--- config.mk ---
export PLATFORM = asap7
export DESIGN_NAME = stencil_unrolled_ctrl
export DESIGN_NICKNAME = d
export VERILOG_FILES = /design/src/rtl/stencil_ctrl_pkg.sv /design/src/rtl/loop_nest_counter.sv /design/src/rtl/stencil_unrolled_ctrl.sv
export SDC_FILE = /design/constraint.sdc
export NUM_CORES = 1
export LEC_CHECK = 0
export BUFFER_PORTS_ARGS = -buffer_cell BUFx2_ASAP7_75t_R
export CAP_MARGIN = 20
export CORE_UTILIZATION = 49
export CORNER = BC
export DETAILED_ROUTE_END_ITERATION = 12
export MAX_ROUTING_LAYER = M5
export PLACE_DENSITY_LB_ADDON = 0.3
export SLEW_MARGIN = 15
export SYNTH_ARGS = -nofsm -noshare
export SYNTH_HDL_FRONTEND = slang
export SYNTH_SLANG_ARGS = --single-unit
--- constraint.sdc ---
# times in ps, capacitances in fF
create_clock -name clk -period 160 [get_ports clk]
set_input_delay 24 -clock clk [delete_from_list [all_inputs] [get_ports clk]]
set_output_delay 24 -clock clk [all_outputs]
set_load 1 [all_outputs]
--- src/rtl/stencil_ctrl_pkg.sv ---
`default_nettype none
// ============================================================================
// Module      : stencil_ctrl_pkg
// Description : Shared types and helpers for the unrolled stencil loop-nest
//               controller: FSM state encoding, max and width helpers.
// Revision    : 1.0 - initial release
// ============================================================================
package stencil_ctrl_pkg;

    // Controller FSM states
    typedef enum logic [1:0] {
        S_IDLE = 2'd0,
        S_RUN  = 2'd1,
        S_DONE = 2'd2
    } ctrl_state_t;

    // Larger of two integers, used to size the iteration schedule
    function automatic int max_of(input int a, input int b);
        return (a > b) ? a : b;
    endfunction

    // Bits needed to encode n distinct values (never less than 1)
    function automatic int width_of(input int n);
        return (n <= 2) ? 1 : $clog2(n);
    endfunction

    // Bits needed to hold any value in 0..max_val
    function automatic int cnt_width(input int max_val);
        return width_of(max_val + 1);
    endfunction

endpackage : stencil_ctrl_pkg
`default_nettype wire

--- src/rtl/loop_nest_counter.sv ---
`default_nettype none
// ============================================================================
// Module      : loop_nest_counter
// Description : Column/row walker over an image in UNROLL-wide column groups.
//               The column steps by UNROLL and wraps into the next row; the
//               whole walk wraps back to (0,0) after the last group.
// Revision    : 1.0 - initial release
// ============================================================================
module loop_nest_counter
    import stencil_ctrl_pkg::*;
#(
    parameter int UNROLL = 4,
    parameter int IMG_W  = 16,
    parameter int ROWS   = 6,
    parameter int YW     = width_of(ROWS)
) (
    input  logic                       clk,
    input  logic                       rst_n,
    input  logic                       clr,
    input  logic                       adv,
    output logic [width_of(IMG_W)-1:0] x,
    output logic [YW-1:0]              y,
    output logic                       last
);

    localparam int XW = width_of(IMG_W);
    localparam logic [XW-1:0] C_X_LAST = XW'(IMG_W - UNROLL);
    localparam logic [XW-1:0] C_X_STEP = XW'(UNROLL);
    localparam logic [YW-1:0] C_Y_LAST = YW'(ROWS - 1);

    logic [XW-1:0] x_q, x_d;
    logic [YW-1:0] y_q, y_d;

    // Next coordinate: clear wins, otherwise step only when advanced
    always_comb begin
        x_d = x_q;
        y_d = y_q;
        if (clr) begin
            x_d = '0;
            y_d = '0;
        end else if (adv) begin
            if (x_q == C_X_LAST) begin
                x_d = '0;
                y_d = (y_q == C_Y_LAST) ? '0 : y_q + 1'b1;
            end else begin
                x_d = x_q + C_X_STEP;
            end
        end
    end

    // Coordinate registers
    always_ff @(posedge clk or negedge rst_n) begin
        if (!rst_n) begin
            x_q <= '0;
            y_q <= '0;
        end else begin
            x_q <= x_d;
            y_q <= y_d;
        end
    end

    assign x    = x_q;
    assign y    = y_q;
    assign last = (x_q == C_X_LAST) && (y_q == C_Y_LAST);

endmodule : loop_nest_counter
`default_nettype wire

--- src/rtl/stencil_unrolled_ctrl.sv ---
`default_nettype none
// ============================================================================
// Module      : stencil_unrolled_ctrl
// Description : Loop-nest controller for unrolled 2-D stencil pipelines.
//               Issues producer (t1) iterations, then stencil-update
//               iterations DELAY iterations later, with stall freezing the
//               whole schedule. Optional busy-cycle counter is built when
//               STENCIL_CTRL_PERF_EN is defined.
// Revision    : 1.0 - initial release
// ============================================================================
module stencil_unrolled_ctrl
    import stencil_ctrl_pkg::*;
#(
    parameter int UNROLL = 4,
    parameter int IMG_W  = 16,
    parameter int IMG_H  = 6,
    parameter int DELAY  = 2 * (IMG_W / UNROLL) + 1
) (
    input  logic                       clk,
    input  logic                       rst_n,
    input  logic                       start,
    input  logic                       stall,
    output logic                       busy,
    output logic                       done,
    output logic                       t1_en,
    output logic [width_of(IMG_W)-1:0] t1_x,
    output logic [width_of(IMG_H)-1:0] t1_y,
    output logic                       upd_en,
    output logic [width_of(IMG_W)-1:0] upd_x,
    output logic [width_of(IMG_H)-1:0] upd_y
`ifdef STENCIL_CTRL_PERF_EN
    ,
    output logic [31:0]                perf_cycles
`endif
);

    localparam int C_COLS  = IMG_W / UNROLL;
    localparam int C_N_IN  = C_COLS * IMG_H;
    localparam int C_N_OUT = C_COLS * (IMG_H - 2);
    localparam int C_LAST  = max_of(C_N_IN, DELAY + C_N_OUT) - 1;
    // g must reach LAST+1 on the exit step without wrapping
    localparam int GW      = cnt_width(C_LAST + 1);
    localparam int YW      = width_of(IMG_H);

    localparam logic [GW-1:0] C_G_N_IN    = GW'(C_N_IN);
    localparam logic [GW-1:0] C_G_DELAY   = GW'(DELAY);
    localparam logic [GW-1:0] C_G_UPD_END = GW'(DELAY + C_N_OUT);
    localparam logic [GW-1:0] C_G_LAST    = GW'(C_LAST);

    ctrl_state_t   state_q, state_d;
    logic [GW-1:0] g_q, g_d;
    logic          w_clr;
    logic          w_run;
    logic          w_t1_last;
    logic          w_upd_last;
    logic          w_unused_last;

    // Next state and global iteration counter
    always_comb begin
        state_d = state_q;
        g_d     = g_q;
        w_clr   = 1'b0;
        case (state_q)
            S_IDLE: begin
                if (start) begin
                    state_d = S_RUN;
                    g_d     = '0;
                    w_clr   = 1'b1;
                end
            end
            S_RUN: begin
                if (!stall) begin
                    g_d = g_q + 1'b1;
                    if (g_q == C_G_LAST) begin
                        state_d = S_DONE;
                    end
                end
            end
            S_DONE: begin
                state_d = S_IDLE;
            end
            default: begin
                state_d = S_IDLE;
            end
        endcase
    end

    // State register and iteration counter
    always_ff @(posedge clk or negedge rst_n) begin
        if (!rst_n) begin
            state_q <= S_IDLE;
            g_q     <= '0;
        end else begin
            state_q <= state_d;
            g_q     <= g_d;
        end
    end

    // Status decoded straight from the state flop; strobes are gated by stall
    assign w_run  = (state_q == S_RUN);
    assign busy   = w_run;
    assign done   = (state_q == S_DONE);
    assign t1_en  = w_run && !stall && (g_q < C_G_N_IN);
    assign upd_en = w_run && !stall && (g_q >= C_G_DELAY) && (g_q < C_G_UPD_END);

    loop_nest_counter #(
        .UNROLL (UNROLL),
        .IMG_W  (IMG_W),
        .ROWS   (IMG_H),
        .YW     (YW)
    ) u_t1_cnt (
        .clk    (clk),
        .rst_n  (rst_n),
        .clr    (w_clr),
        .adv    (t1_en),
        .x      (t1_x),
        .y      (t1_y),
        .last   (w_t1_last)
    );

    loop_nest_counter #(
        .UNROLL (UNROLL),
        .IMG_W  (IMG_W),
        .ROWS   (IMG_H - 2),
        .YW     (YW)
    ) u_upd_cnt (
        .clk    (clk),
        .rst_n  (rst_n),
        .clr    (w_clr),
        .adv    (upd_en),
        .x      (upd_x),
        .y      (upd_y),
        .last   (w_upd_last)
    );

    // Frame end is tracked by g; the walkers' own last flags are spare
    assign w_unused_last = w_t1_last ^ w_upd_last;

`ifdef STENCIL_CTRL_PERF_EN
    logic [31:0] perf_q, perf_d;

    // Busy-cycle count: cleared on start acceptance, saturating, frozen outside RUN
    always_comb begin
        perf_d = perf_q;
        if ((state_q == S_IDLE) && start) begin
            perf_d = '0;
        end else if (w_run && (perf_q != 32'hFFFF_FFFF)) begin
            perf_d = perf_q + 32'd1;
        end
    end

    // Performance counter register
    always_ff @(posedge clk or negedge rst_n) begin
        if (!rst_n) begin
            perf_q <= '0;
        end else begin
            perf_q <= perf_d;
        end
    end

    assign perf_cycles = perf_q;
`endif

endmodule : stencil_unrolled_ctrl
`default_nettype wire

=== Yosys cells after proc, flatten, opt, wreduce, memory -nomap -nowiden ===
Cells that the tools add are included.

* Input port bits: 4
* Register bits: 21
* Output and inout bits: 18

* Equal/unequal tests: 10
* $add $sub $neg: 5
* Reduce and logical (&&, ||, !) cells: 15
* Muxes and demuxes: 23
* $lt $le $gt $ge: 3

{| class="wikitable"
|+ Operators with widths
! cell !! number
|-
| 3-bit two-way mux || 8
|-
| 4-bit two-way mux || 6
|-
| 5-bit < comparator (second input constant) || 2
|-
| 5-bit two-way mux || 2
|-
| 5-bit one-hot mux with 2 select lines || 1
|-
| 2-bit nonzero test || 5
|-
| 4-bit by 3-bit adder with 4-bit output (second input constant) || 2
|-
| 4-bit == test (second input constant) || 2
|-
| 3-bit by 1-bit adder with 3-bit output (second input constant) || 2
|-
| 2-bit two-way mux || 3
|-
| 3-bit AND reduction || 2
|-
| 5-bit by 1-bit adder with 5-bit output (second input constant) || 1
|-
| 5-bit == test (second input constant) || 1
|-
| 5-bit by 4-bit greater-or-equal comparator with 1-bit output (second input constant) || 1
|-
| 1-bit logical AND || 4
|-
| 2-bit inequality test (second input constant) || 2
|-
| 2-bit one-hot mux with 2 select lines || 1
|-
| 2-bit AND reduction || 2
|-
| 3-bit by 2-bit == test with 1-bit output (second input constant) || 1
|-
| 3-bit == test (second input constant) || 1
|-
| 2-bit by 1-bit == test with 1-bit output (second input constant) || 1
|-
| 2-bit == test (second input constant) || 1
|-
| 2-bit logical NOT || 1
|-
| 1-bit two-way mux || 2
|-
| other kinds (2) || 2
|}

=== Depth between registers and ports, before layout ===
Gate-level depths: netlist of run 1.

* Word-level depth: 6
* Mapped depth: 6

=== By module ===
From an unflattened synthesis of run 1, not the netlist that was laid out.

* Cell total of the unflattened synthesis: 115
* Area total of the unflattened synthesis: 14.682 µm²

{| class="wikitable"
|+ Modules (own cells, without submodules)
! module !! times used !! area each (µm²) !! cells an instance !! sequential area each (µm²)
|-
| stencil_unrolled_ctrl || 1 || 6.648 || 51 || 2.654
|-
| loop_nest_counter (u_t1_cnt) || 1 || 4.126 || 33 || 1.895
|-
| loop_nest_counter (u_upd_cnt) || 1 || 3.907 || 31 || 1.895
|}

=== Worst setup path before layout of run 1 ===
No wires, ideal clock.

* Path type: register to register
* Start point: register g_q[4]
* End point: register u_t1_cnt.y_q[1] (netlist: u_t1_cnt.y[1])
* Library setup time: 15.3 ps
* Required time: 144.7 ps
* Buffers on the path: 1
* Period minus slack after synthesis: 175.6 ps
* Data arrival time: 160.4 ps
* Stages on the path, launching flop included: 6
* Setup slack: -15.6 ps
* Cell sequence: DFFASRHQNx1 -> NOR2x2 -> OR5x1 -> BUFx6f -> OR4x1 -> AOI21x1

* Cells in the longest elaborated chain, start to end: 4

{| class="wikitable"
|+ RTL lines
! what !! line !! text
|-
| start: declaration || stencil_unrolled_ctrl.sv:51 || <nowiki>logic [GW-1:0] g_q, g_d;</nowiki>
|-
| start signal: assignment || stencil_unrolled_ctrl.sv:95 || <nowiki>g_q <= g_d;</nowiki>
|-
| 5-bit < comparator || stencil_unrolled_ctrl.sv:103 || <nowiki>assign t1_en = w_run && !stall && (g_q < C_G_N_IN);</nowiki>
|-
| 1-bit logical AND || stencil_unrolled_ctrl.sv:103 ||
|-
| 2-bit nonzero test (no source line) || -- ||
|-
| 2-bit AND reduction (no source line) || -- ||
|-
| end signal: assignment || loop_nest_counter.sv:58 || <nowiki>y_q <= y_d;</nowiki>
|-
| end: declaration || loop_nest_counter.sv:32 || <nowiki>logic [YW-1:0] y_q, y_d;</nowiki>
|}

Every way passes these cells.
A chain may end at the register's enable or synchronous reset.

=== Final worst setup path of run 1 ===
* Start point: register g_q[3]
* End point: output port upd_en

* Cells in the longest elaborated chain, start to end: 3
* Elaborated cells between the ends (all ways): 4
* Those cells by class: order compare: 2; reduce/logical: 2

{| class="wikitable"
|+ RTL lines
! what !! line !! text
|-
| 5-bit by 4-bit greater-or-equal comparator with 1-bit output || stencil_unrolled_ctrl.sv:104 || <nowiki>assign upd_en = w_run && !stall && (g_q >= C_G_DELAY) && (g_q < C_G_UPD_END);</nowiki>
|-
| 1-bit logical AND || stencil_unrolled_ctrl.sv:104 ||
|-
| 1-bit logical AND (*) || stencil_unrolled_ctrl.sv:104 ||
|-
| end: declaration || stencil_unrolled_ctrl.sv:28 || <nowiki>output logic upd_en,</nowiki>
|}

Every way passes the cells marked *; elsewhere a longest branch is shown, timed or not.

==> results of run 1 <==
[registers in the layout, indices dropped and copies added (netlist names)]
register     count
g_q              5
u_t1_cnt.x       2
u_upd_cnt.y      3
u_t1_cnt.y       3
u_upd_cnt.x      2
state_q          2
[logic make-up after synthesis]
| group | count (synthesis) |
|---|---|
| AOI/OAI and AO/OA | 20 |
| xor gates and xnor gates | 3 |
| buffers and inverters | 26 |
| DFF | 17 |
| other | 2 |
| and+or+nand+nor | 38 |
[layout by cell type (no fill, tap or decap)]
master        n
BUFx2        18
XNOR2x2       3
BUFx6f        6
BUFx12        1
AO21x1        4
OA211x2       2
INVx2         2
NOR2x1        5
DFFASRHQNx1  17
OA21x2        2
NAND2x2       1
BUFx4f        1
NOR2x2        2
AOI21x1       3
TIEHIx1      17
OR2x2         1
AND2x4        3
AO31x2        1
TIELOx1       4
AO21x2        1
OR4x1         5
OAI21x1       7
OR3x2         1
AND2x2        2
OR3x1         4
AND3x1       10
AND5x1        1
BUFx3        18
OR5x2         1
NAND3x1       1
AND4x2        1
INVx1        15
[metal layers]
layer	share of wire [%]	global-route usage [%]
M5	3.7	2.809
M6	0	-
M4	6.0	1.304
M2	37	15.21
M3	53	12.99
M7	0	-
[final timing paths]
path / startpoint / to / slack [ps] / depth (start not counted)
worst min-delay path: rst_n / u_upd_cnt.y[2]$_DFFE_PN0P_ / 4 / 2
worst min register to register: u_upd_cnt.y[2]$_DFFE_PN0P_ / u_upd_cnt.y[2]$_DFFE_PN0P_ / 45 / 2
max in group asynchronous: rst_n / g_q[0]$_DFFE_PN0P_ / 141 / 2
min in group clk: stall / state_q[1]$_DFFE_PN0P_ / 15 / 3
worst max register to register: g_q[3]$_DFFE_PN0P_ / u_upd_cnt.y[0]$_DFFE_PN0P_ / -13 / 6
worst max-delay path: g_q[3]$_DFFE_PN0P_ / upd_en / -29 / 5
[through the flow]
step | instances | setup TNS, ps | setup slack (ps) | cell area (um^2) | hold WS (ps)
final | 198 | -160.6 | -29.14 | 20.06 | 3.900
after global routing | 198 | -200.1 | -32.93 | 20.06 | 4.884
after CTS | 196 | -132.6 | -40.17 | 19.70 | 5.141
after detailed placement | 187 | -61.46 | -10.19 | 18.37 | 31.05
after global placement | 187 | -27.36 | -7.016 | 18.37 | 31.22
after floorplan | 125 | -41.49 | -12.57 | 15.27 | 7.097
[worst max-delay path: stages, from the launching register on]
cell	delay [ps]
DFFASRHQNx1	46
BUFx3	17
AO31x2	18
XNOR2x2	27
NOR2x1	10
BUFx3	14
[power by group through the flow]
stage	clock network (mW)	registers (mW)	logic, mW
final	0.121	0.301	0.646
after global routing	0.125	0.305	0.671
after CTS	0.121	0.301	0.621
after detailed placement	0	0.312	0.570
after global placement	0	0.310	0.560
after floorplan	0	0.317	0.398
[timing repair]
action	CTS	global route
hold buffers	1	0
pin swaps	16	9
setup endpoints to repair	16	17
endpoints found under the hold margin	17	0
resized for setup	12	5
setup buffers	4	3
[layout make-up]
type	count	area share, %
clock buffers	4	2.253
inverters	17	3.852
repair buffers	40	18.24
multi-input cells	61	33.43
tie cells	21	4.578
flip-flops and latches	17	32.12
well taps	38	5.523
==> reports/qor.yml, run 1 <==
outcome:
  status: "complete, but fails checks"
  violations: "setup timing"
power_and_ir_drop:
  p_int_mw: 0.6672
  pwr-share-seq_pct: 28.2
  ir_drop_v: 0.02240
  power.switching_mw: 0.3998
  powerDensity_nw_per_um2: 53190
  pwr-share-comb_pct: 60.5
  finalPower_mw: 1.067
  p_leak_nw: 11.34
  netSwitchingFraction_pct: 37.47
  clockPowerShare_pct: 11.3
drt:
  wirelength_um: 298
  wl_per_cell_um: 1.505
  drc: 0
  vias: 1133
  first_iter_violations: 31
  final_antenna_net_count: 0
  wl_m4_um: 18
  wl_m2_um: 110
  post_drt_via_cell_ratio: 5.722
  wl_m3_um: 157
  first_pass_iters: 2
synthesis:
  synth.area.top_cells: "DFFASRHQNx1, AND3x1, OAI21x1"
  async_reset_ff_share_pct: 100.0
  synth.distinct_cells: 28
  netlist_instances: 106
  synth_top_flop_cell: "DFFASRHQNx1"
  synthAdderAreaFrac_pct: 0
  yosys_warnings: 1
  synth.cell_area_um2: 14.42
  synth_top_cell_by_area: "DFFASRHQNx1"
  synth-xor-area-share_pct: 3.337
  synth_commonest_cells: "DFFASRHQNx1, INVx1, AND3x1"
  synth-seq-cells: 17
  synthMostInstantiatedCell: "DFFASRHQNx1"
  ys_seq_area_share_pct: 44.69
  avgSynthCellArea_um2: 0.1360
  synth.top_cell.area_share_pct: 44.69
  synthSimpleGateAreaFrac_pct: 25.08
  synth_comb_area_leader: "simple AND/OR/NAND/NOR gates"
  synth_compound_area_share_pct: 15.87
sta:
  rsz0062_at_grt: "yes"
  period_share_pct: 118.2
  skew_ps: 2.748
  finalWorstSetupSlack_ps: -29.14
  fin_crit_ps: 189.1
  setup_viol: 15
  max_freq_mhz: 5287
  slew_viol_final: 0
  slew_headroom_pct: 82.30
  max_slew.worst_pin.slew_ps: 56.62
  hold_viol_final: 0
die:
  num_rows: 19
  die_area_um2: 55.12
  start_util_pct: 52.58
  ios: 22
  die_h_um: 7.424
  fp.dieW_um: 7.424
  core_um2: 27.43
cells_and_area:
  final_core_util_pct: 73.15
  syn2layout_area_growth_pct: 39.13
  fin_nets: 165
  multi_input_area_um2: 6.707
  final-seq-area_um2: 6.444
  n_fill_cell: 153
  drive_gt1_share_pct: 41.88
  diodes: 0
placement:
  place_hpwl_um: 223.6
  finalWeightedCongestion: 0.5336
  io_buffers: 17
job:
  timing.max_cap.violations: 0
setup_path:
  cp_data_required_time_ps: 136
  start_kind: "flip-flop"
  crit_fanout: 3
  end_kind: "output port"
  arrival_ps: 165
  critical_path_class: "reg2out"
global_routing:
  grt_pass1_vias: 1091
  overflow: 0
  grt_max_degree: 18
  grt_pass1_wl_um: 480
  grt_usage_pct: 8.591
clock_network:
  insertion_delay_ps: 33
  cts_max_level: 1
  cts_root_buffer: "BUFx2"
  cts.sinks: 17
  cts_buffer_depth: 2
  cts_tree: "done"
  cts_made_buffers: 3
  clk_pin_slew_ps: 24
min_path:
  min_path_type: "in2async"
Power figures use the tool's default switching activity.
==> run 2: changes to the inputs <==
CORE_ASPECT_RATIO = 0.9   (was unset)
CORE_UTILIZATION = 35   (was 49)
==> run 2 against run 1 <==
The run still ends with setup timing unresolved. Worst hold slack better by 2.4 ps. Critical path depth down 1. Non-clock buffer count up 8. Sequential share of layout area down 1.3 points. Count of clock-buffer cells in the layout unchanged. Clock power down 30%. Global-route usage down 1.2 points. Design area up 4.3%. Routed wire length up 1.7%. Final cell count up 7.1%. Die area up 29%. Critical endpoint unchanged. Largest cell class unchanged. Highest routed layer unchanged.
==> reports/qor.yml, run 2 (synthesized netlist as in run 1, its figures left out) <==
global_routing:
  grt_pass1_wl_um: 505  # was 480 um
  overflow: 0  # unchanged
  grt_usage_pct: 7.363  # was 8.591%
  grt_pass1_vias: 1097  # was 1091
  grt_max_degree: 18  # unchanged
sta:
  rsz0062_at_grt: "yes"  # unchanged
  slew_headroom_pct: 81.75  # was 82.30%
  max_freq_mhz: 5627  # was 5287 MHz
  fin_tns_setup_ps: -124.8  # was -160.6 ps
  period_share_pct: 111.1  # was 118.2%
  skew_ps: 2.229  # was 2.748 ps
  slew_viol_final: 0  # unchanged
  timing.hold.ws_ps: 6.312  # was 3.900 ps
  hold_viol_final: 0  # unchanged
  max_slew.worst_pin.slew_ps: 58.40  # was 56.62 ps
  setup_viol: 17  # was 15
  finalWorstSetupSlack_ps: -17.72  # was -29.14 ps
  fin_crit_ps: 177.7  # was 189.1 ps
cells_and_area:
  final_cell_mix: "BUFx3, BUFx2, DFFASRHQNx1, TIEHIx1, INVx1"  # was BUFx2, BUFx3, DFFASRHQNx1, TIEHIx1, INVx1
  n_fill_cell: 219  # was 153
  largest_reg_flops: 5  # unchanged
  multi_input_area_um2: 6.648  # was 6.707 um^2
  syn2layout_area_growth_pct: 45.09  # was 39.13%
  final_area_um2: 20.92  # was 20.06 um^2
  diodes: 0  # unchanged
  final_core_util_pct: 52.60  # was 73.15%
  layoutNonFillerInstCount: 212  # was 198
  final-seq-area_um2: 6.444  # unchanged
  fin_nets: 173  # was 165
  drive_gt1_share_pct: 44.05  # was 41.88%
  final_common_cell: "BUFx3"
  top_register: "g_q"  # unchanged
die:
  die_area_um2: 70.90  # was 55.12 um^2
  ios: 22  # unchanged
  start_util_pct: 36.25  # was 52.58%
  fp.dieW_um: 8.765  # was 7.424 um
  core_um2: 39.77  # was 27.43 um^2
  num_rows: 22  # was 19
  die_h_um: 8.089  # was 7.424 um
drt:
  first_pass_iters: 2  # unchanged
  final_antenna_net_count: 0  # unchanged
  drc: 0  # unchanged
  wl_m2_um: 120  # was 110 um
  post_drt_via_cell_ratio: 5.307  # was 5.722
  first_iter_violations: 13  # was 31
  vias: 1125  # was 1133
  wl_m3_um: 144  # was 157 um
  wl_per_cell_um: 1.429  # was 1.505 um
  wl_m4_um: 29  # was 18 um
  wirelength_um: 303  # was 298 um
clock_network:
  cts_buffer_depth: 2  # unchanged
  cts_root_buffer: "BUFx2"  # unchanged
  cts_tree: "done"  # unchanged
  cts.sinks: 17  # unchanged
  insertion_delay_ps: 33  # about the same
  cts_made_buffers: 3  # unchanged
  cts_max_level: 1  # unchanged
  clk_pin_slew_ps: 21  # was 24 ps
setup_path:
  path_cells: "AO31x2, XNOR2x2, NOR2x1, BUFx3"  # was BUFx3, AO31x2, XNOR2x2, NOR2x1, BUFx3
  r2r_cells: 7  # was 6
  critPathMaxStageDelay_ps: 47  # was 46 ps
  cp-endpoint: "upd_en"  # unchanged
  arrival_ps: 154  # was 165 ps
  startpoint: "g_q[3]$_DFFE_PN0P_"  # unchanged
  path_delay_family: "flip-flops"  # unchanged
  r2r-start: "state_q[0]$_DFFE_PN0P_"  # was g_q[3]$_DFFE_PN0P_
  cp.buffers_inverters: 1  # was 2
  critical_path_class: "reg2out"  # unchanged
  cp_data_required_time_ps: 136  # about the same
  crit_slowest_cell: "DFFASRHQNx1"  # unchanged
  r2r_end: "g_q[1]$_DFFE_PN0P_"  # was u_upd_cnt.y[0]$_DFFE_PN0P_
  end_kind: "output port"  # unchanged
  start_kind: "flip-flop"  # unchanged
  r2r_slack_ps: -14  # was -13 ps
  path_depth: 4  # was 5
  crit_fanout: 2  # was 3
outcome:
  violations: "setup timing"  # unchanged
  status: "complete, but fails checks"  # unchanged
placement:
  finalWeightedCongestion: 0.5213  # was 0.5336
  io_buffers: 17  # unchanged
  placed_cell_area_um2: 18.40  # was 18.37 um^2
  dp_cells: 190  # was 187
  place_hpwl_um: 215.7  # was 223.6 um
power_and_ir_drop:
  powerDensity_nw_per_um2: 53340  # was 53190 nW/um^2
  p_leak_nw: 12.12  # was 11.34 nW
  ir_drop_v: 0.01039  # was 0.02240 V
min_path:
  min_path_type: "in2async"  # unchanged
job:
  timing.max_cap.violations: 0  # unchanged
run 2: stage by stage:
| step | power, mW | setup WS, ps |
|---|---|---|
| floorplan | 0.7154 | -12.57 |
| CTS | 1.091 | -18.06 |
| detailed placement | 0.8699 | -13.40 |
| global route | 1.156 | -23.30 |
| global placement | 0.8628 | -8.790 |
| finish | 1.116 | -17.72 |
run 2: repair_timing:
item	4_1_cts	5_1_grt
setup buffers	14	3
gates cloned	1	0
gates resized for setup	19	3
endpoints found under the setup margin	18	19
hold buffers	1	0
hold endpoints to repair	17	0
pin swaps	23	7
run 2: final cells by class:
type                            instances  share of cell area (%)
Timing Repair Buffer                   48                   21.81
Clock buffer                            4                   1.394
Tie cell                               21                   4.390
Sequential cell                        17                   30.80
Multi-Input combinational cell         61                   31.78
Tap cell                               44                   6.132
Inverter                               17                   3.693
run 2: report_power, final:
group          internal, mW  switching [mW]
Sequential            0.246          0.0537
Combinational         0.426           0.307
Clock                0.0334          0.0507
Total                 0.705           0.411
run 2: worst min path at each step:
stage | from | end | depth (start not counted)
2_1_floorplan | rst_n | g_q[0]$_DFFE_PN0P_ | 0
3_3_place_gp | rst_n | g_q[0]$_DFFE_PN0P_ | 1
3_5_place_dp | rst_n | g_q[1]$_DFFE_PN0P_ | 1
4_1_cts | rst_n | g_q[1]$_DFFE_PN0P_ | 2
5_1_grt | rst_n | state_q[1]$_DFFE_PN0P_ | 2
6_report | rst_n | g_q[1]$_DFFE_PN0P_ | 2
run 2: layer usage:
metal,global-route usage [%],up-vias,part of all wire (%)
M1,-,449,-
M2,12.59,606,40
M3,11.02,56,48
M4,2.199,14,9.6
M5,1.812,0,2.6
M6,-,0,0
M7,-,-,0
==> run 3: changes to the inputs <==
CORE_ASPECT_RATIO = 1.2   (was 0.9)
==> run 3 against run 2 <==
The run still ends with setup timing unresolved. Core utilization is 3.2 points higher. Design area rose by 5.1%. Total power is 9.4% higher. Sequential cell count stayed put. Sequential power hardly changed. Worst hold slack worse by 1.7 ps. Sequential share of layout area fell by 1.5 points. Global-route usage up 0.24 points. Clock skew is 0.75 ps higher. Clock power increased by 44%.
==> reports/qor.yml, run 3 (synthesized netlist as in run 1, its figures left out) <==
sta:
  setup_viol: 15  # was 17
  period_share_pct: 117.8  # was 111.1%
  fin_tns_setup_ps: -208.0  # was -124.8 ps
  slew_viol_final: 0  # unchanged
  slew_headroom_pct: 81.70  # was 81.75%
  finalWorstSetupSlack_ps: -28.44  # was -17.72 ps
  max_freq_mhz: 5307  # was 5627 MHz
  fin_crit_ps: 188.4  # was 177.7 ps
  rsz0062_at_grt: "yes"  # unchanged
  skew_ps: 2.974  # was 2.229 ps
  max_slew.worst_pin.slew_ps: 58.55  # was 58.40 ps
  hold_viol_final: 0  # unchanged
drt:
  post_drt_via_cell_ratio: 5.326  # was 5.307
  wl_m3_um: 168  # was 144 um
  first_iter_violations: 10  # was 13
  wl_m2_um: 120  # unchanged
  final_antenna_net_count: 0  # unchanged
  wirelength_um: 330  # was 303 um
  vias: 1209  # was 1125
  first_pass_iters: 2  # unchanged
  wl_per_cell_um: 1.454  # was 1.429 um
  wl_m4_um: 23  # was 29 um
  drc: 0  # unchanged
die:
  fp.dieW_um: 7.859  # was 8.765 um
  die_h_um: 9.031  # was 8.089 um
  die_area_um2: 70.97  # was 70.90 um^2
  core_um2: 39.37  # was 39.77 um^2
  ios: 22  # unchanged
  start_util_pct: 36.63  # was 36.25%
  num_rows: 25  # was 22
cells_and_area:
  top_register: "g_q"  # unchanged
  largest_reg_flops: 5  # unchanged
  diodes: 0  # unchanged
  drive_gt1_share_pct: 45.76  # was 44.05%
  syn2layout_area_growth_pct: 52.47  # was 45.09%
  fin_nets: 182  # was 173
  final_common_cell: "BUFx3"  # unchanged
  n_fill_cell: 217  # was 219
  final_area_um2: 21.99  # was 20.92 um^2
  final_cell_mix: "BUFx3, BUFx2, DFFASRHQNx1, TIEHIx1, INVx1"  # unchanged
power_and_ir_drop:
  p_int_mw: 0.7904  # was 0.7046 mW
  netSwitchingFraction_pct: 35.28  # was 36.86%
  p_leak_nw: 12.88  # was 12.12 nW
  clockPowerShare_pct: 9.9  # was 7.5%
  powerDensity_nw_per_um2: 55550  # was 53340 nW/um^2
  pwr-share-seq_pct: 24.7  # was 26.8%
  ir_drop_v: 0.02118  # was 0.01039 V
  power.switching_mw: 0.4309  # was 0.4114 mW
  pwr-share-comb_pct: 65.4  # was 65.6%
clock_network:
  cts_made_buffers: 3  # unchanged
  cts_buffer_depth: 2  # unchanged
  cts.sinks: 17  # unchanged
  cts_tree: "done"  # unchanged
  clk_pin_slew_ps: 24  # was 21 ps
  insertion_delay_ps: 34  # was 33 ps
  cts_root_buffer: "BUFx2"  # unchanged
  cts_max_level: 1  # unchanged
setup_path:
  path_cells: "BUFx3, AO31x2, XNOR2x2, NOR2x1, BUFx3"  # was AO31x2, XNOR2x2, NOR2x1, BUFx3
  crit_slowest_cell: "DFFASRHQNx1"  # unchanged
  r2r_slack_ps: -21  # was -14 ps
  crit_top_cell: "BUFx3"
  path_delay_family: "flip-flops"  # unchanged
  critical_path_class: "reg2out"  # unchanged
  r2r_end: "u_upd_cnt.y[0]$_DFFE_PN0P_"  # was g_q[1]$_DFFE_PN0P_
  critPathMaxStageDelay_ps: 47  # about the same
  arrival_ps: 164  # was 154 ps
  crit_fanout: 2  # unchanged
  r2r-start: "g_q[3]$_DFFE_PN0P_"  # was state_q[0]$_DFFE_PN0P_
  end_kind: "output port"  # unchanged
  cp_data_required_time_ps: 136  # about the same
  cp.buffers_inverters: 2  # was 1
  start_kind: "flip-flop"  # unchanged
  r2r_cells: 7  # unchanged
placement:
  io_buffers: 17  # unchanged
  finalWeightedCongestion: 0.5298  # was 0.5213
  placed_cell_area_um2: 18.84  # was 18.40 um^2
  place_hpwl_um: 229.6  # was 215.7 um
job:
  timing.max_cap.violations: 0  # unchanged
min_path:
  min_path_type: "in2async"  # unchanged
outcome:
  violations: "setup timing"  # unchanged
  status: "complete, but fails checks"  # unchanged
global_routing:
  grt_max_degree: 18  # unchanged
  grt_usage_pct: 7.598  # was 7.363%
  grt_pass1_vias: 1078  # was 1097
  overflow: 0  # unchanged
  grt_pass1_wl_um: 490  # was 505 um
-- run 3: worst max-delay path by stage --
stage	end	cells past startpoint	slack [ps]	start
3_3_place_gp	upd_en	5	-7	g_q[3]$_DFFE_PN0P_
2_1_floorplan	u_t1_cnt.y[1]$_DFFE_PN0P_	5	-13	g_q[4]$_DFFE_PN0P_
4_1_cts	upd_en	5	-29	g_q[3]$_DFFE_PN0P_
5_1_grt	upd_en	5	-33	g_q[3]$_DFFE_PN0P_
6_report	upd_en	5	-28	g_q[3]$_DFFE_PN0P_
3_5_place_dp	upd_en	5	-8	g_q[3]$_DFFE_PN0P_
-- run 3: what timing repair did --
item                                    4_1_cts  5_1_grt
setup buffers                                 8       19
resized for setup                             9       11
pin swaps                                     9       18
endpoints found under the hold margin        17        0
hold buffers                                  1        0
endpoints found under the setup margin       12       17
-- run 3: power groups by stage --
stage | Sequential [mW] | Clock [mW] | Combinational, mW
2_1_floorplan | 0.317 | 0 | 0.398
3_5_place_dp | 0.312 | 0 | 0.579
5_1_grt | 0.305 | 0.128 | 0.827
4_1_cts | 0.303 | 0.123 | 0.663
6_report | 0.301 | 0.121 | 0.799
3_3_place_gp | 0.310 | 0 | 0.570
-- run 3: stage by stage --
stage,util (%),setup slack [ps],instances,total power [mW],hold WS [ps]
detailed placement,47.85,-8.114,199,0.8901,32.17
finish,55.85,-28.44,227,1.221,4.578
CTS,51.37,-28.70,211,1.089,5.046
floorplan,-,-12.57,125,0.7154,7.097
global route,55.85,-33.12,227,1.260,3.758
global placement,47.85,-6.832,199,0.8797,31.92
-- run 3: area by class of cell --
type	instances	area (um^2)	share of cell area, %
clock buffers	4	0.4520	2.056
inverters	17	0.7727	3.515
repair buffers	57	5.424	24.67
well taps	50	1.458	6.631
multi-input cells	61	6.517	29.64
flip-flops and latches	17	6.444	29.31
tie cells	21	0.9185	4.178
-- run 3: routing by layer --
layer  vias to the layer above  global-route usage (%)  part of all wire, %
M1                         467                       -                    -
M2                         668                   11.73                   36
M3                          59                   12.09                   51
M4                          15                   1.453                  7.0
M5                           0                   3.152                  5.2
M6                           0                       -                    0
M7                           -                       -                    0
